--- src/rtl/cp0_unit.sv ---
// Coprocessor-0 exception/interrupt controller sitting in the M stage.
// Holds SR/Cause/EPC/PRId, raises req, serves MFC0/MTC0 and the ERET target.
module cp0_unit #(
   parameter logic [31:0] PRID_VAL = 32'h2022_0714,
   parameter logic [31:0] HANDLER  = 32'h0000_4180
) (
   input  logic        clk,
   input  logic        rst,
   input  logic [31:0] pc_in,
   input  logic [4:0]  exc_in,
   input  logic        slot_in,
   input  logic        eret_in,
   input  logic        we,
   input  logic [4:0]  addr,
   input  logic [31:0] wdata,
   input  logic [5:0]  hwint,
   output logic [31:0] rdata,
   output logic [31:0] epc_out,
   output logic        req
);

   logic [5:0]  r_im;
   logic        r_exl;
   logic        r_ie;
   logic        r_bd;
   logic [5:0]  r_ip;
   logic [4:0]  r_code;
   logic [29:0] r_epc;

   logic        w_int_req;
   logic        w_exc_req;
   logic        w_req;
   logic [4:0]  w_code;
   logic [29:0] w_epc_next;
   logic [31:0] w_sr;
   logic [31:0] w_cause;
   logic        w_wr_sr;
   logic        w_wr_epc;
   logic        w_unused;

   // HANDLER is consumed by the stage registers, not here.
   assign w_unused = ^{HANDLER, pc_in[1:0]};

   assign w_int_req = r_ie & ~r_exl & |(hwint & r_im);
   assign w_exc_req = ~r_exl & (exc_in != 5'd0);
   assign w_req     = ~rst & (w_int_req | w_exc_req);
   assign req       = w_req;

   assign w_code     = w_int_req ? 5'd0 : exc_in;
   assign w_epc_next = slot_in ? (pc_in[31:2] - 30'd1) : pc_in[31:2];

   assign w_wr_sr  = we & (addr == 5'd12);
   assign w_wr_epc = we & (addr == 5'd14);

   always_ff @(posedge clk) begin
      if (rst) begin
         r_im   <= '0;
         r_exl  <= 1'b0;
         r_ie   <= 1'b0;
         r_bd   <= 1'b0;
         r_ip   <= '0;
         r_code <= '0;
         r_epc  <= '0;
      end else begin
         r_ip <= hwint;
         if (w_req) begin
            // squashed MTC0/ERET in this cycle must not take effect
            r_exl  <= 1'b1;
            r_bd   <= slot_in;
            r_code <= w_code;
            r_epc  <= w_epc_next;
         end else begin
            if (w_wr_sr) begin
               r_im  <= wdata[15:10];
               r_exl <= wdata[1];
               r_ie  <= wdata[0];
            end
            if (w_wr_epc) begin
               r_epc <= wdata[31:2];
            end
            if (eret_in) begin
               r_exl <= 1'b0;
            end
         end
      end
   end

   assign w_sr    = {16'd0, r_im, 8'd0, r_exl, r_ie};
   assign w_cause = {r_bd, 15'd0, r_ip, 3'd0, r_code, 2'b00};
   assign epc_out = {r_epc, 2'b00};

   always_comb begin
      rdata = 32'd0;
      case (addr)
         5'd12:   rdata = w_sr;
         5'd13:   rdata = w_cause;
         5'd14:   rdata = {r_epc, 2'b00};
         5'd15:   rdata = PRID_VAL;
         default: rdata = 32'd0;
      endcase
   end

endmodule

--- config.mk ---
export PLATFORM = ihp-sg13g2
export DESIGN_NAME = cp0_unit
export DESIGN_NICKNAME = d
export VERILOG_FILES = /design/src/rtl/cp0_unit.sv
export SDC_FILE = /design/constraint.sdc
export NUM_CORES = 1
export LEC_CHECK = 0
export BUFFER_PORTS_ARGS = -buffer_cell sg13g2_buf_2
export CAP_MARGIN = 20
export CORE_ASPECT_RATIO = 1.1
export CORE_UTILIZATION = 55
export DETAILED_ROUTE_END_ITERATION = 10
export PLACE_DENSITY = 0.86
export RECOVER_POWER = 100
export SYNTH_ARGS = -nofsm -noshare
export SYNTH_HDL_FRONTEND = slang
export SYNTH_SLANG_ARGS = --single-unit
--- constraint.sdc ---
create_clock -name clk -period 2.8 [get_ports clk]
set_input_delay 0.14 -clock clk [delete_from_list [all_inputs] [get_ports clk]]
set_output_delay 0.14 -clock clk [all_outputs]
set_load 0.005 [all_outputs]
# [Yosys cells after proc, flatten, opt, wreduce, memory -nomap -nowiden]
# Cells that the tools add are included.
[classes] reduce_logical=5 n_mux=8 add_sub_neg=1 bitwise_logic=11 eq_ne=4
[op_table] cell="$pmux W32 S4" count=1
[op_table] cell="$mux W30" count=3
[op_table] cell="$sub A30 B1 Y30 const B" count=1
[op_table] cell="$eq A5 B4 Y1 const B" count=4
[op_table] cell="$and A1 B1 Y1" count=6
[op_table] cell="$and A6 B6 Y6" count=1
[op_table] cell="$reduce_or A6 Y1" count=1
[op_table] cell="$mux W5" count=1
[op_table] cell="$reduce_bool A5 Y1" count=1
[op_table] cell="$mux W1" count=3
[op_table] cell="$not A1 Y1" count=3
[op_table] cell="$reduce_bool A3 Y1" count=1
[op_table] cell="$reduce_and A2 Y1" count=1
[op_table] cell="$reduce_bool A2 Y1" count=1
[op_table] cell="$or A1 B1 Y1" count=1
[totals] word_cells=36 reg_bits=50

# [Longest topological paths before layout]
# Gate-level depths: netlist of run 1.
[depth] ltp_word=7 ltp_mapped=8 mapped_depth_nobuf=5

# [Worst setup path before layout of run 1]
# OpenSTA, ideal clock, no wires.
[synth_path] kind="input to register" from="input port pc_in[12]" to="register r_epc[28]" cell_stages=7 n_path_buf=2 slack_ns=1.664 setup_ns=0.122 t_arrival_ns=1.013 cell_sequence="buf_8 -> or4_1 -> buf_4 -> nor4_2 -> nand4_1 -> a221oi_1 -> nor2_1"
[synth_via] elab_chain_cells=3
[synth_rtl] element="start, declared" line_no="9" text="input logic [31:0] pc_in,"
[synth_rtl] element="$sub A30 B1 Y30" line_no="50" text="assign w_epc_next = slot_in ? (pc_in[31:2] - 30'd1) : pc_in[31:2];"
[synth_rtl] element="$mux W30" line_no="50"
[synth_rtl] element="$mux W30" line_no="66" text="if (w_req) begin"
[synth_rtl] element="end signal, assigned" line_no="71" text="r_epc <= w_epc_next;"
[synth_rtl] element="end signal, assigned" line_no="79" text="r_epc <= wdata[31:2];"
[synth_rtl] element="end, declared" line_no="28" text="logic [29:0] r_epc;"
# Every way passes these cells.
# A chain may end at the register's enable or synchronous reset.

# [Worst setup path in the final report of run 1]
[layout_path] from="input port addr[4]" to="register r_epc[22]"
[layout_via] elab_chain_cells=3
[layout_rtl] element="start, declared" line_no="14" text="input logic [4:0] addr,"
[layout_rtl] element="$eq A5 B4 Y1" line_no="53" text="assign w_wr_epc = we & (addr == 5'd14);"
[layout_rtl] element="$and A1 B1 Y1" line_no="53"
[layout_rtl] element="$reduce_bool A2 Y1 (no source line)"
# Every way passes these cells.

==> results by stage, run 1 <==
GRT:
- The first-pass GRT wire length is roughly 24,000 microns.
- For this run, global-route usage on Metal3 was measured as about 16%.
- The Metal2 track utilization from global routing is between 20% and 30%.
- The initial antenna violation count is 0.
- The overall routing resource usage is about 11%.
- The global-route Metal4 utilization is less than 1%.
- The number of global-route vias before repair was approximately 3.6k.
- In this run the most used layer during global routing was Metal2.
- The total overflow left after global routing is 0.
- The pin count of the biggest net entering global routing is 9.

Worst setup path:
- The classification of the worst setup path is in2reg.
- The startpoint identified for the worst register-to-register timing path is r_im[3].
- Across all register-to-register paths, the minimum setup slack is approximately 1.2 ns.
- The nature of the critical path endpoint is a flip-flop.
- The largest fanout on the critical path is 8.
- The endpoint identified for the worst register-to-register timing path is r_epc[25].
- The critical path starts at addr[4].
- The number of cells on the worst reg-to-reg path is 9.
- The endpoint arrival time on the critical path is between 1.5 and 2 ns.
- The endpoint of the worst setup timing path is r_epc[22].
- STA classifies the critical path startpoint as a primary input.
- For the worst setup path, the data required time is between 2 and 3 ns.

STA:
- The max-slew violation count is 0.
- The final critical delay including setup and external delays is around 1.7 ns.
- The slew at the pin with the worst max-slew slack is around 0.5 ns.
- The final critical-path share of the clock period is between 50 and 60%.
- The total negative slack for setup checks is 0 ns.
- The number of hold violations in the final report came to 0.
- Setup violations remaining at the end of the flow were counted as 0.
- Setup slack closes at ~1.1 ns.
- The worst pin sits at a relative slew slack of 80.2%.
- Based on the critical path, the design can be clocked at up to approximately 600 MHz.
- Clock skew on the completed layout was measured at between 0.01 and 0.015 ns.
- Setup repair after global routing left no endpoint under its margin.
- The number of max-fanout violations in the final report is 0.

Min path:
- The min-delay analysis places its worst path in the category in2reg.
- The worst hold path begins at hwint[3].

Floorplanning:
- The number of standard-cell rows in the floorplan is 29.
- The vertical die dimension is approximately 150 microns.
- The overall die area is 20,100 sq um.
- During I/O placement, the number of pins put on the boundary was 150.
- The die extent in x is 137 microns.
- The count of inserted tapcells is 0.
- For this configuration, the core starts out at a cell density of roughly 57%.
- The placeable core region is approximately 11,000 sq um.

Synthesis:
- The netlist area before placement is roughly 6300 sq um.
- Averaged over all synthesized cells, the footprint is around 15 sq um.
- Summing the areas of all xor and xnor instances in the mapped netlist gives 3.70% of the synthesized area.
- After synthesis, the netlist uses 34 different library cells.
- For this run, the register share of the synthesized area comes to slightly below 40%.
- In the synthesized netlist, the number of instances is 412.
- The share of synthesized area spent on multiplexers is about 12%.
- The main combinational cell family by area after synthesis is simple AND/OR/NAND/NOR gates.
- For this run, the number of Yosys warnings is 1.
- The most used flip-flop cell after synthesis is sg13g2_dfrbpq_1.
- The flip-flop and latch count after synthesis is 50.
- After Yosys synthesis, and, or, nand and nor cells account for 28.7% of the synthesized area.
- The area fraction in compound gates after synthesis is 11.0%.

Drt:
- The first detailed-routing pass took 4 iterations.
- The number of remaining DRC errors is 0.
- The via density per instance is 5.74.
- The total detailed-routing wirelength is around 16,000 microns.
- The final routed wire length divided by cell count is between 20 and 30 microns.
- The DRC violation total after the first TritonRoute iteration is around 260.
- The routed layout has ~3.5k vias.
- The count of nets left with antenna violations once routing finished came out at 0.

CTS:
- The number of buffers inserted for hold repair after clock tree synthesis is 0.
- The clock passes through at most 2 buffers.
- The clock input transition at the sequential cells of the worst setup and hold paths is 0.05 ns.
- Gates resized during post-CTS repair numbered 0.
- The master cell of the clock root buffer is sg13g2_buf_4.
- At the later pin of the worst-skew pair, clock insertion delay measures 0.24 ns.
- The number of buffers added by the clock tree synthesis step is 9.
- For this design, the sink count on the clock tree is 50.
- The H-tree generated during clock tree synthesis spans 3 levels.
- TritonCTS built the clock tree.
- The post-CTS setup-driven buffer insertion count is 0.

Run:
- The tool flagged a number of max-cap violations equal to 0.

Cells and area:
- From synthesis to final layout, the design area changed by 25.8%.
- The final layout contains around 700 nets.
- Cells with a size suffix above 1 make up approximately 17% of the layout.
- Summing all multi-input logic gate instances after layout gives roughly 3400 sq um.
- The layout has slightly below 600 filler cells.
- The storage element area is around 2400 sq um.
- The repair_antennas step left the layout with diodes totalling 0.

Placed design:
- Port buffering added between 100 and 150 buffers.
- Routability-driven placement finished with a final weighted congestion of ~0.56.
- Timing analysis after detailed placement gives a worst setup slack of 1.07 ns.
- The half-perimeter wire length after detailed placement is 13,400 microns.

Power and ir drop:
- The total power divided by cell area is around 200 nW/um^2.
- Across the VDD grid, the largest voltage drop is approximately 1800 uV.
- Summed over all cells, the static leakage comes to between 200 and 250 nW.

Status:
- The flow ran to the end, and the final reports show no timing, DRC or antenna violations.
## state kept, by name, summed over array words and instances, names as in the netlist
name,cells
r_im,6
r_ie,1
r_exl,1
r_code,5
r_ip,6
r_bd,1
r_epc,30
## synth_stat cells, drive strengths merged, types with 6 or more instances
cell type | number | share of area, %
nor2 | 51 | 5.9
nor3 | 32 | 5.0
a21oi | 29 | 4.3
inv | 11 | 0.95
or4 | 6 | 1.4
and2 | 20 | 2.9
nor2b | 15 | 2.2
mux2 | 40 | 12
nand2b | 13 | 1.9
xnor2 | 13 | 3.0
nor4 | 13 | 3.5
dfrbpq | 50 | 39
nand2 | 16 | 1.8
a22oi | 12 | 2.1
o21ai | 23 | 3.3
nand4 | 9 | 1.6
buf | 33 | 4.8
## worst max-delay path, stage by stage
cell and delay (ns):
sg13g2_buf_2 0.05, sg13g2_nand3b_1 0.21, sg13g2_nor3_1 0.46, sg13g2_buf_1 0.29, sg13g2_buf_1 0.27, sg13g2_mux2_1 0.22
sg13g2_o21ai_1 0.09, sg13g2_a21oi_1 0.05
## report_power, final
part	internal (mW)	switching (mW)	total [mW]
Sequential	1.02	0.0245	1.04
Combinational	0.111	0.124	0.235
Clock	0.125	0.173	0.298
## cells in the final DEF, fill, tap and decap left out, types with 4 or more instances in the layout
cell type,synthesis,routed
sg13g2_nor2b_1,15,15
sg13g2_nor4_2,7,6
sg13g2_a21oi_1,28,28
sg13g2_nand2b_1,13,13
sg13g2_mux2_1,40,40
sg13g2_or2_1,5,5
sg13g2_a221oi_1,5,5
sg13g2_inv_1,11,17
sg13g2_xnor2_1,13,13
sg13g2_buf_4,3,9
sg13g2_nor4_1,6,7
sg13g2_a22oi_1,12,12
sg13g2_nor3_1,29,30
sg13g2_nand4_1,9,9
sg13g2_and2_1,20,20
sg13g2_buf_2,14,84
sg13g2_or4_1,6,6
sg13g2_tiehi,1,50
sg13g2_o21ai_1,23,23
sg13g2_nand2_1,16,16
sg13g2_nor2_1,51,51
sg13g2_and3_1,4,4
sg13g2_dfrbpq_1,50,50
sg13g2_buf_1,15,90
## logic make-up after synthesis
| family | Yosys count |
|---|---|
| simple gates | 190 |
| compound gates | 70 |
| flops | 50 |
| buf+inv | 44 |
| mux | 40 |
| xor+xnor | 16 |
| other cells | 2 |
## final cells by class
| class | count | area share, % |
|---|---|---|
| multi-input cells | 316 | 43.5 |
| flip-flops and latches | 50 | 31.0 |
| repair buffers | 174 | 17.9 |
| tie cells | 52 | 4.78 |
| clock buffers | 9 | 1.65 |
| inverters | 11 | 0.758 |
| clock inverters | 6 | 0.413 |
## routing by layer
layer	share of wire (%)	wire length, microns
Metal2	54	8620
Metal3	42	6680
Metal4	3.3	530
Metal5	0.0063	1
## worst min-delay path by stage
stage | cells after the start | to | slack, ns
2_1_floorplan | 1 | r_ip[0] | 0.23
3_3_place_gp | 2 | r_exl | 0.28
3_5_place_dp | 2 | r_exl | 0.29
4_1_cts | 2 | r_exl | 0.04
5_1_grt | 2 | r_ip[2] | 0.03
6_report | 2 | r_ip[3] | 0.06
## through the flow
step | instance area (sq um) | util, % | std cells | power [mW] | hold slack [ns]
final | 7900 | 71.2 | 618 | 1.58 | 0.0615
after global routing | 7900 | 71.2 | 618 | 1.64 | 0.0339
after CTS | 8030 | 72.3 | 618 | 1.59 | 0.0385
after detailed placement | 7870 | 70.8 | 603 | 1.30 | 0.294
after global placement | 7870 | 70.8 | 603 | 1.29 | 0.283
after floorplan | 6640 | - | 462 | 1.18 | 0.230
Note: power is estimated with default switching activity, not from simulation.
==> run 2, diff against run 1 <==
- CORE_UTILIZATION: 55 -> 51
- PLACE_DENSITY: 0.86 -> 0.8
- clock period: 2.8 -> 1.61 ns (I/O delays scaled with it)
==> results by stage, run 2 (same netlist as run 1, synthesis figures left out) <==
Cells and area:
- The fraction of final layout cells with drive strength greater than 1 is 16.9% (was 16.7%).
- The layout overhead on the synthesized area is 28.5% (was 25.8%).
- The number of fillers in the final layout came to 655 (was 593).
- Highest-count cells in the layout ignoring fill and taps: sg13g2_buf_1, sg13g2_buf_2, sg13g2_nor2_1 (unchanged).
- The final net count came to 710 (was 699).
- The combined area of the multi-input logic cells is 3450 sq um (was 3430 sq um).
- The count of inserted antenna diode cells was 0 (unchanged).
- Largest registers ranked by flip-flop count: r_epc x30, r_im x6, r_ip x6 (unchanged).
- The most flop-heavy register is r_epc (unchanged).
- The most common cell after layout, fill and taps aside was sg13g2_buf_1 (unchanged).
- The flip-flop count of the largest register after layout was 30 (unchanged).
- The storage element area is 2450 sq um (unchanged).

GRT:
- The first-pass GRT wire length came to 24,700 microns (was 24,400 microns).
- The initial antenna violation count is 0 (unchanged).
- The overall routing resource usage is 10.3% (was 10.7%).
- The number of global-route vias before repair came to 3,580 (was 3,604).
- The remaining global-route overflow is 0 (unchanged).
- The pin count of the biggest net entering global routing is 9 (unchanged).

Worst setup path:
- The endpoint arrival time on the critical path came to 1.60 ns (was 1.78 ns).
- The category of cells accounting for the largest share of critical-path delay is buffers and inverters (was simple AND/OR/NAND/NOR gates).
- The largest incremental delay on the critical path is 0.36 ns (was 0.46 ns).
- The classification of the worst setup path was in2reg (unchanged).
- The largest fanout on the critical path is 8 (unchanged).
- The cell type of the slowest stage on the worst timing path was sg13g2_dlygate4sd3_1 (was sg13g2_nor3_1).
- The nature of the critical path endpoint is a flip-flop (unchanged).
- The required time of the critical path came to 1.71 ns (was 2.91 ns).
- The critical path startpoint category is a primary input (unchanged).
- The worst reg2reg path endpoint is r_epc[2] (was r_epc[25]).
- The worst-case register-to-register setup slack is 0.20 ns (was 1.15 ns).
- The worst reg2reg path depth was 6 (was 9).
- The sum of buffers and inverters on the critical path is 3 (unchanged).
- Series of cell instances along the critical path: dlygate4sd3_1 > buf_2 > a22oi_1 > nand3_1 > a21oi_1 > buf_1 > nor2_1 > nor3_1 (was buf_2 > nand3b_1 > nor3_1 > buf_1 > buf_1 > mux2_1 > o21ai_1 > a21oi_1).
- The launch instance of the worst register-to-register path is r_im[3] (unchanged).

CTS:
- The number of clock sinks was 50 (unchanged).
- The H-tree depth came to 3 (unchanged).
- The clock input transition at the sequential cells of the worst setup and hold paths is 0.05 ns (about the same).
- The number of buffers added by the clock tree synthesis step is 9 (unchanged).
- The TritonCTS clock tree was done (unchanged).
- The post-cts repair resize count came to 0 (unchanged).
- The master cell of the clock root buffer is sg13g2_buf_4 (unchanged).
- The worst-skew pair later-pin latency is 0.24 ns (about the same).
- The buffer levels on the longest clock path is 2 (unchanged).

STA:
- The worst hold slack after final layout is 0.0198 ns (was 0.0615 ns).
- Unrepaired setup endpoints after global routing: no (unchanged).
- The slew at the pin with the worst max-slew slack was 0.371 ns (was 0.498 ns).
- The number of hold violations in the final report is 0 (unchanged).
- The relative slew slack was 85.2% (was 80.2%).
- The max-slew violation count was 0 (unchanged).
- The final setup skew is 0.0128 ns (was 0.0121 ns).
- The count of final setup violators was 0 (unchanged).
- The clock period could shrink to 1.49 ns.
- The final critical-path share of the clock period is approximately 93%.
- The number of max-fanout violations in the final report came to 0 (unchanged).
- Static timing analysis puts the maximum clock frequency at around 670 MHz.
- The total negative slack for setup checks was 0 ns (unchanged).

Floorplanning:
- The count of inserted tapcells is 0 (unchanged).
- The placeable core region is 11,900 sq um (was 11,100 sq um).
- The number of standard-cell rows in the floorplan is 30 (was 29).
- The overall die area is 21,300 sq um (was 20,100 sq um).
- The die extent in x is 141 microns (was 137 microns).
- The number of top-level pins is 150 (unchanged).
- The vertical die dimension came to 151 microns (was 147 microns).
- The initial cell density of the core was 52.7% (was 56.6%).

Placed design:
- The number of input and output port buffers inserted was 145 (unchanged).
- The final estimated routing congestion in global placement is 0.543 (was 0.564).
- The half-perimeter wire length after detailed placement came to 13,600 microns (was 13,400 microns).

Drt:
- The via density per instance is 5.69 (was 5.74).
- The final routed wire length divided by cell count is 25.7 microns (was 25.6 microns).
- The iteration count of the initial detailed-routing pass came to 4 (unchanged).
- The total detailed-routing wirelength is 16,200 microns (was 15,800 microns).
- The number of remaining DRC errors is 0 (unchanged).
- The DRC violation total after the first TritonRoute iteration is 263 (was 261).
- The residual antenna-violating net count after detailed routing is 0 (unchanged).
- The routed via count was 3,582 (was 3,548).

Min path:
- The launch point of the worst hold path is wdata[10] (was hwint[3]).
- The worst min-delay path class is in2reg (unchanged).
- The worst min-delay path endpoint is r_im[0] (was r_ip[3]).
- The cell depth of the worst min-delay path was 3 (was 2).

Power and ir drop:
- The static leakage is 273 nW (was 230 nW).
- The peak ir drop on the vdd network was 3270 uV (was 1820 uV).
- The total power divided by cell area came to 341 nW/um^2 (was 200 nW/um^2).

Run:
- The max-capacitance violation count is 0 (unchanged).

Status:
- Status: finished, final reports clean (unchanged).
[run 2: changes by cell type in the layout (fill, tap and decap cells not counted), sizes merged]
cell / previous run / this run
buf: 183 / 186
dlygate4sd3: 0 / 8
[run 2: repair_timing]
action	in CTS	in global routing
hold buffers	6	2
setup buffers	0	0
hold endpoints to repair	6	2
[run 2: worst max-delay path by stage]
stage	startpoint	to	slack, ns	depth (start not counted)
6_report	hwint[3]	r_epc[2]	0.12	8
2_1_floorplan	pc_in[12]	r_epc[28]	0.53	7
5_1_grt	hwint[4]	r_epc[9]	0.04	8
3_3_place_gp	exc_in[3]	r_epc[2]	0.28	7
4_1_cts	hwint[3]	req	0.13	7
3_5_place_dp	exc_in[3]	r_epc[14]	0.23	7
[run 2: per-layer routing]
metal   wire length (microns)  part of all wire [%]  track usage (%)  vias up
Metal5                      0                     0                0        -
Metal4                    646                   4.0            0.338        0
Metal2                   9010                    56             28.0     1621
Metal3                   6520                    40             14.4      105
Metal1                      -                     -                -     1856
[run 2: power by group]
group	switching, mW	internal (mW)
Clock	0.300	0.218
Sequential	0.0427	1.77
Combinational	0.218	0.203
Total	0.561	2.19
[run 2: worst register-to-register path, delay by kind of cell, from the launching register on]
family | cells | stage delay, ns
AOI/OAI and AO/OA | 2 | 0.46
buffers and inverters | 1 | 0.24
and+or+nand+nor | 3 | 0.38
DFF | 1 | 0.20
[run 2: cell type report]
type / count / share of cell area [%]
Inverter: 11 / 0.742
Clock buffer: 9 / 1.62
Timing Repair Buffer: 185 / 19.4
Sequential cell: 50 / 30.3
Clock inverter: 6 / 0.405
Multi-Input combinational cell: 316 / 42.8
Tie cell: 52 / 4.68
[run 2: metrics by stage]
step	cell area (sq um)	power (mW)	instances	util (%)	setup WS [ns]
5_1_grt	8070	2.87	629	67.7	0.0383
6_report	8070	2.75	629	67.7	0.116
3_3_place_gp	7900	2.25	606	66.2	0.278
2_1_floorplan	6640	2.06	462	-	0.534
3_5_place_dp	7900	2.26	606	66.2	0.233
4_1_cts	8160	2.77	627	68.4	0.129
==> run 3, diff against run 2 <==
- SETUP_SLACK_MARGIN: not set -> 0.15
- SKIP_LAST_GASP: not set -> 1
==> results by stage, run 3 (same netlist as run 1, synthesis figures left out) <==
Placed design:
- The half-perimeter wire length after detailed placement is 13,600 microns (unchanged).
- The number of input and output port buffers inserted is 145 (unchanged).
- The final estimated routing congestion in global placement is 0.543 (unchanged).
- The placed cell area is 7900 sq um (unchanged).
- The number of cells in the design after placement is 606 (unchanged).

STA:
- The number of hold violations in the final report is 0 (unchanged).
- The max-slew violation count is 0 (unchanged).
- The final critical-path share of the clock period is 91.4% (was 92.8%).
- The total negative slack for setup checks is 0 ns (unchanged).
- The final setup skew is 0.0131 ns (was 0.0128 ns).
- The number of max-fanout violations in the final report came to 0 (unchanged).
- The count of final setup violators is 0 (unchanged).
- The fmax was 680 MHz (was 669 MHz).
- The final critical delay including setup and external delays is 1.47 ns (was 1.49 ns).
- The slew at the pin with the worst max-slew slack is 0.369 ns (was 0.371 ns).
- The relative slew slack is 85.3% (was 85.2%).
- Unrepaired setup endpoints after global routing: yes (was no).

Drt:
- The final routed wire length divided by cell count is 25.9 microns (was 25.7 microns).
- The residual antenna-violating net count after detailed routing is 0 (unchanged).
- The wire length on Metal2 is 9110 microns (was 9010 microns).
- The routed wire length on Metal3 is 6560 microns (was 6520 microns).
- The Metal4 wirelength from detailed routing is 609 microns (was 646 microns).
- The routed via count is 3,621 (was 3,582).
- The DRC violation total after the first TritonRoute iteration was 258 (was 263).
- The iteration count of the initial detailed-routing pass is 4 (unchanged).
- The total detailed-routing wirelength is 16,300 microns (was 16,200 microns).
- The via density per instance came to 5.76 (was 5.69).
- The number of remaining DRC errors was 0 (unchanged).

Cells and area:
- The most flop-heavy register is r_epc (unchanged).
- Highest-count cells in the layout ignoring fill and taps: sg13g2_buf_1, sg13g2_buf_2, sg13g2_nor2_1 (unchanged).
- The post-route non-filler standard cell count is 629 (unchanged).
- The layout overhead on the synthesized area was 28.5% (about the same).
- The number of fillers in the final layout came to 659 (was 655).
- The final design area excluding fillers is 8070 sq um (about the same).
- The flip-flop count of the largest register after layout is 30 (unchanged).
- Largest registers ranked by flip-flop count: r_epc x30, r_im x6, r_ip x6 (unchanged).
- The count of inserted antenna diode cells was 0 (unchanged).
- The combined area of the multi-input logic cells is 3450 sq um (unchanged).
- The final net count is 710 (unchanged).
- The fraction of final layout cells with drive strength greater than 1 came to 16.5% (was 16.9%).
- The most common cell after layout, fill and taps aside is sg13g2_buf_1 (unchanged).
- The storage element area came to 2450 sq um (unchanged).

Floorplanning:
- The placeable core region was 11,900 sq um (unchanged).
- The die extent in x is 141 microns (unchanged).
- The count of inserted tapcells came to 0 (unchanged).
- The number of standard-cell rows in the floorplan was 30 (unchanged).
- The overall die area is 21,300 sq um (unchanged).
- The number of top-level pins was 150 (unchanged).
- The vertical die dimension is 151 microns (unchanged).
- The initial cell density of the core is 52.7% (unchanged).

CTS:
- The H-tree depth is 3 (unchanged).
- The worst-skew pair later-pin latency is 0.24 ns (about the same).
- The number of buffers added by the clock tree synthesis step is 9 (unchanged).
- The TritonCTS clock tree is done (unchanged).
- The buffer levels on the longest clock path is 2 (unchanged).
- The number of clock sinks came to 50 (unchanged).
- The post-CTS setup-driven buffer insertion count is 0 (unchanged).
- The clock input transition at the sequential cells of the worst setup and hold paths is 0.05 ns (about the same).
- The master cell of the clock root buffer is sg13g2_buf_4 (unchanged).

Power and ir drop:
- The peak ir drop on the vdd network is 3170 uV (was 3270 uV).
- The total power divided by cell area is 341 nW/um^2 (about the same).
- The switching portion of total power is 20.3% (was 20.4%).
- The static leakage was 273 nW (about the same).
- The relative contribution of sequential cells to total power is 65.9% (about the same).
- The internal power consumption is 2.19 mW (about the same).
- The switching power is 560 uW (was 561 uW).
- The power share of the clock group came to 18.8% (about the same).
- The part of the total power dissipated in combinational logic is 15.3% (about the same).

Worst setup path:
- The endpoint arrival time on the critical path came to 1.58 ns (was 1.60 ns).
- The launch instance of the worst register-to-register path was r_im[3] (unchanged).
- The nature of the critical path endpoint is a flip-flop (unchanged).
- The required time of the critical path is 1.71 ns (about the same).
- The critical path startpoint category was a primary input (unchanged).
- The beginning of the critical path is hwint[2] (was hwint[3]).
- The largest fanout on the critical path is 8 (unchanged).
- The classification of the worst setup path is in2reg (unchanged).

Min path:
- The launch point of the worst hold path is wdata[10] (unchanged).
- The worst min-delay path class is in2reg (unchanged).

Run:
- The max-capacitance violation count is 0 (unchanged).

GRT:
- The pin count of the biggest net entering global routing is 9 (unchanged).
- The overall routing resource usage is 10.4% (was 10.3%).
- The remaining global-route overflow is 0 (unchanged).
- The number of global-route vias before repair is 3,571 (was 3,580).
- The initial antenna violation count is 0 (unchanged).
- The first-pass GRT wire length was 24,700 microns (about the same).

Status:
- Status: finished, final reports clean (unchanged).
## run 3: power groups by stage
stage               Sequential [mW]  Clock (mW)  Combinational [mW]
global placement               1.84           0               0.411
floorplan                      1.82           0               0.231
finish                         1.81       0.517               0.421
CTS                            1.82       0.526               0.432
global route                   1.82       0.578               0.466
detailed placement             1.84           0               0.421
## run 3: stage by stage
| stage | setup slack [ns] | power, mW | utilization (%) | hold WS (ns) |
|---|---|---|---|---|
| after floorplan | 0.534 | 2.06 | - | 0.171 |
| after global placement | 0.278 | 2.25 | 66.2 | 0.241 |
| after detailed placement | 0.233 | 2.26 | 66.2 | 0.242 |
| after CTS | 0.159 | 2.77 | 68.4 | 0.00937 |
| after global routing | 0.0853 | 2.86 | 67.7 | 0.000893 |
| final | 0.139 | 2.75 | 67.7 | 0.0201 |
## run 3: area by class of cell
cell class	instances	area share [%]
Multi-Input combinational cell	316	42.8
Timing Repair Buffer	185	19.4
Sequential cell	50	30.4
Clock inverter	6	0.405
Clock buffer	9	1.62
Tie cell	52	4.68
Inverter	11	0.742
## run 3: critical path: stages
cell and delay [ns]:
sg13g2_dlygate4sd3_1 0.36, sg13g2_buf_1 0.08, sg13g2_a22oi_1 0.08, sg13g2_nand3_1 0.21
sg13g2_a21oi_1 0.36, sg13g2_buf_1 0.24, sg13g2_nor2_1 0.08, sg13g2_nor3_1 0.10
## run 3: final timing paths
kind | cells after the start | slack, ns | end
setup / recovery | 8 | 0.14 | r_epc[2]
hold / removal | 3 | 0.02 | r_im[0]
setup reg to reg | 6 | 0.19 | r_epc[2]
hold reg to reg | 2 | 0.31 | r_bd
## run 3: layer usage
| layer | track usage, % | up-vias | part of all wire [%] |
|---|---|---|---|
| Metal4 | 0.338 | 0 | 3.7 |
| Metal5 | 0 | - | 0 |
| Metal3 | 14.4 | 107 | 40 |
| Metal1 | - | 1859 | - |
| Metal2 | 28.2 | 1655 | 56 |
## run 3: repair_timing
action | CTS | global route
hold buffers | 6 | 2
endpoints found under the setup margin | 0 | 13
hold endpoints to repair | 6 | 2
resized for setup | 0 | 1
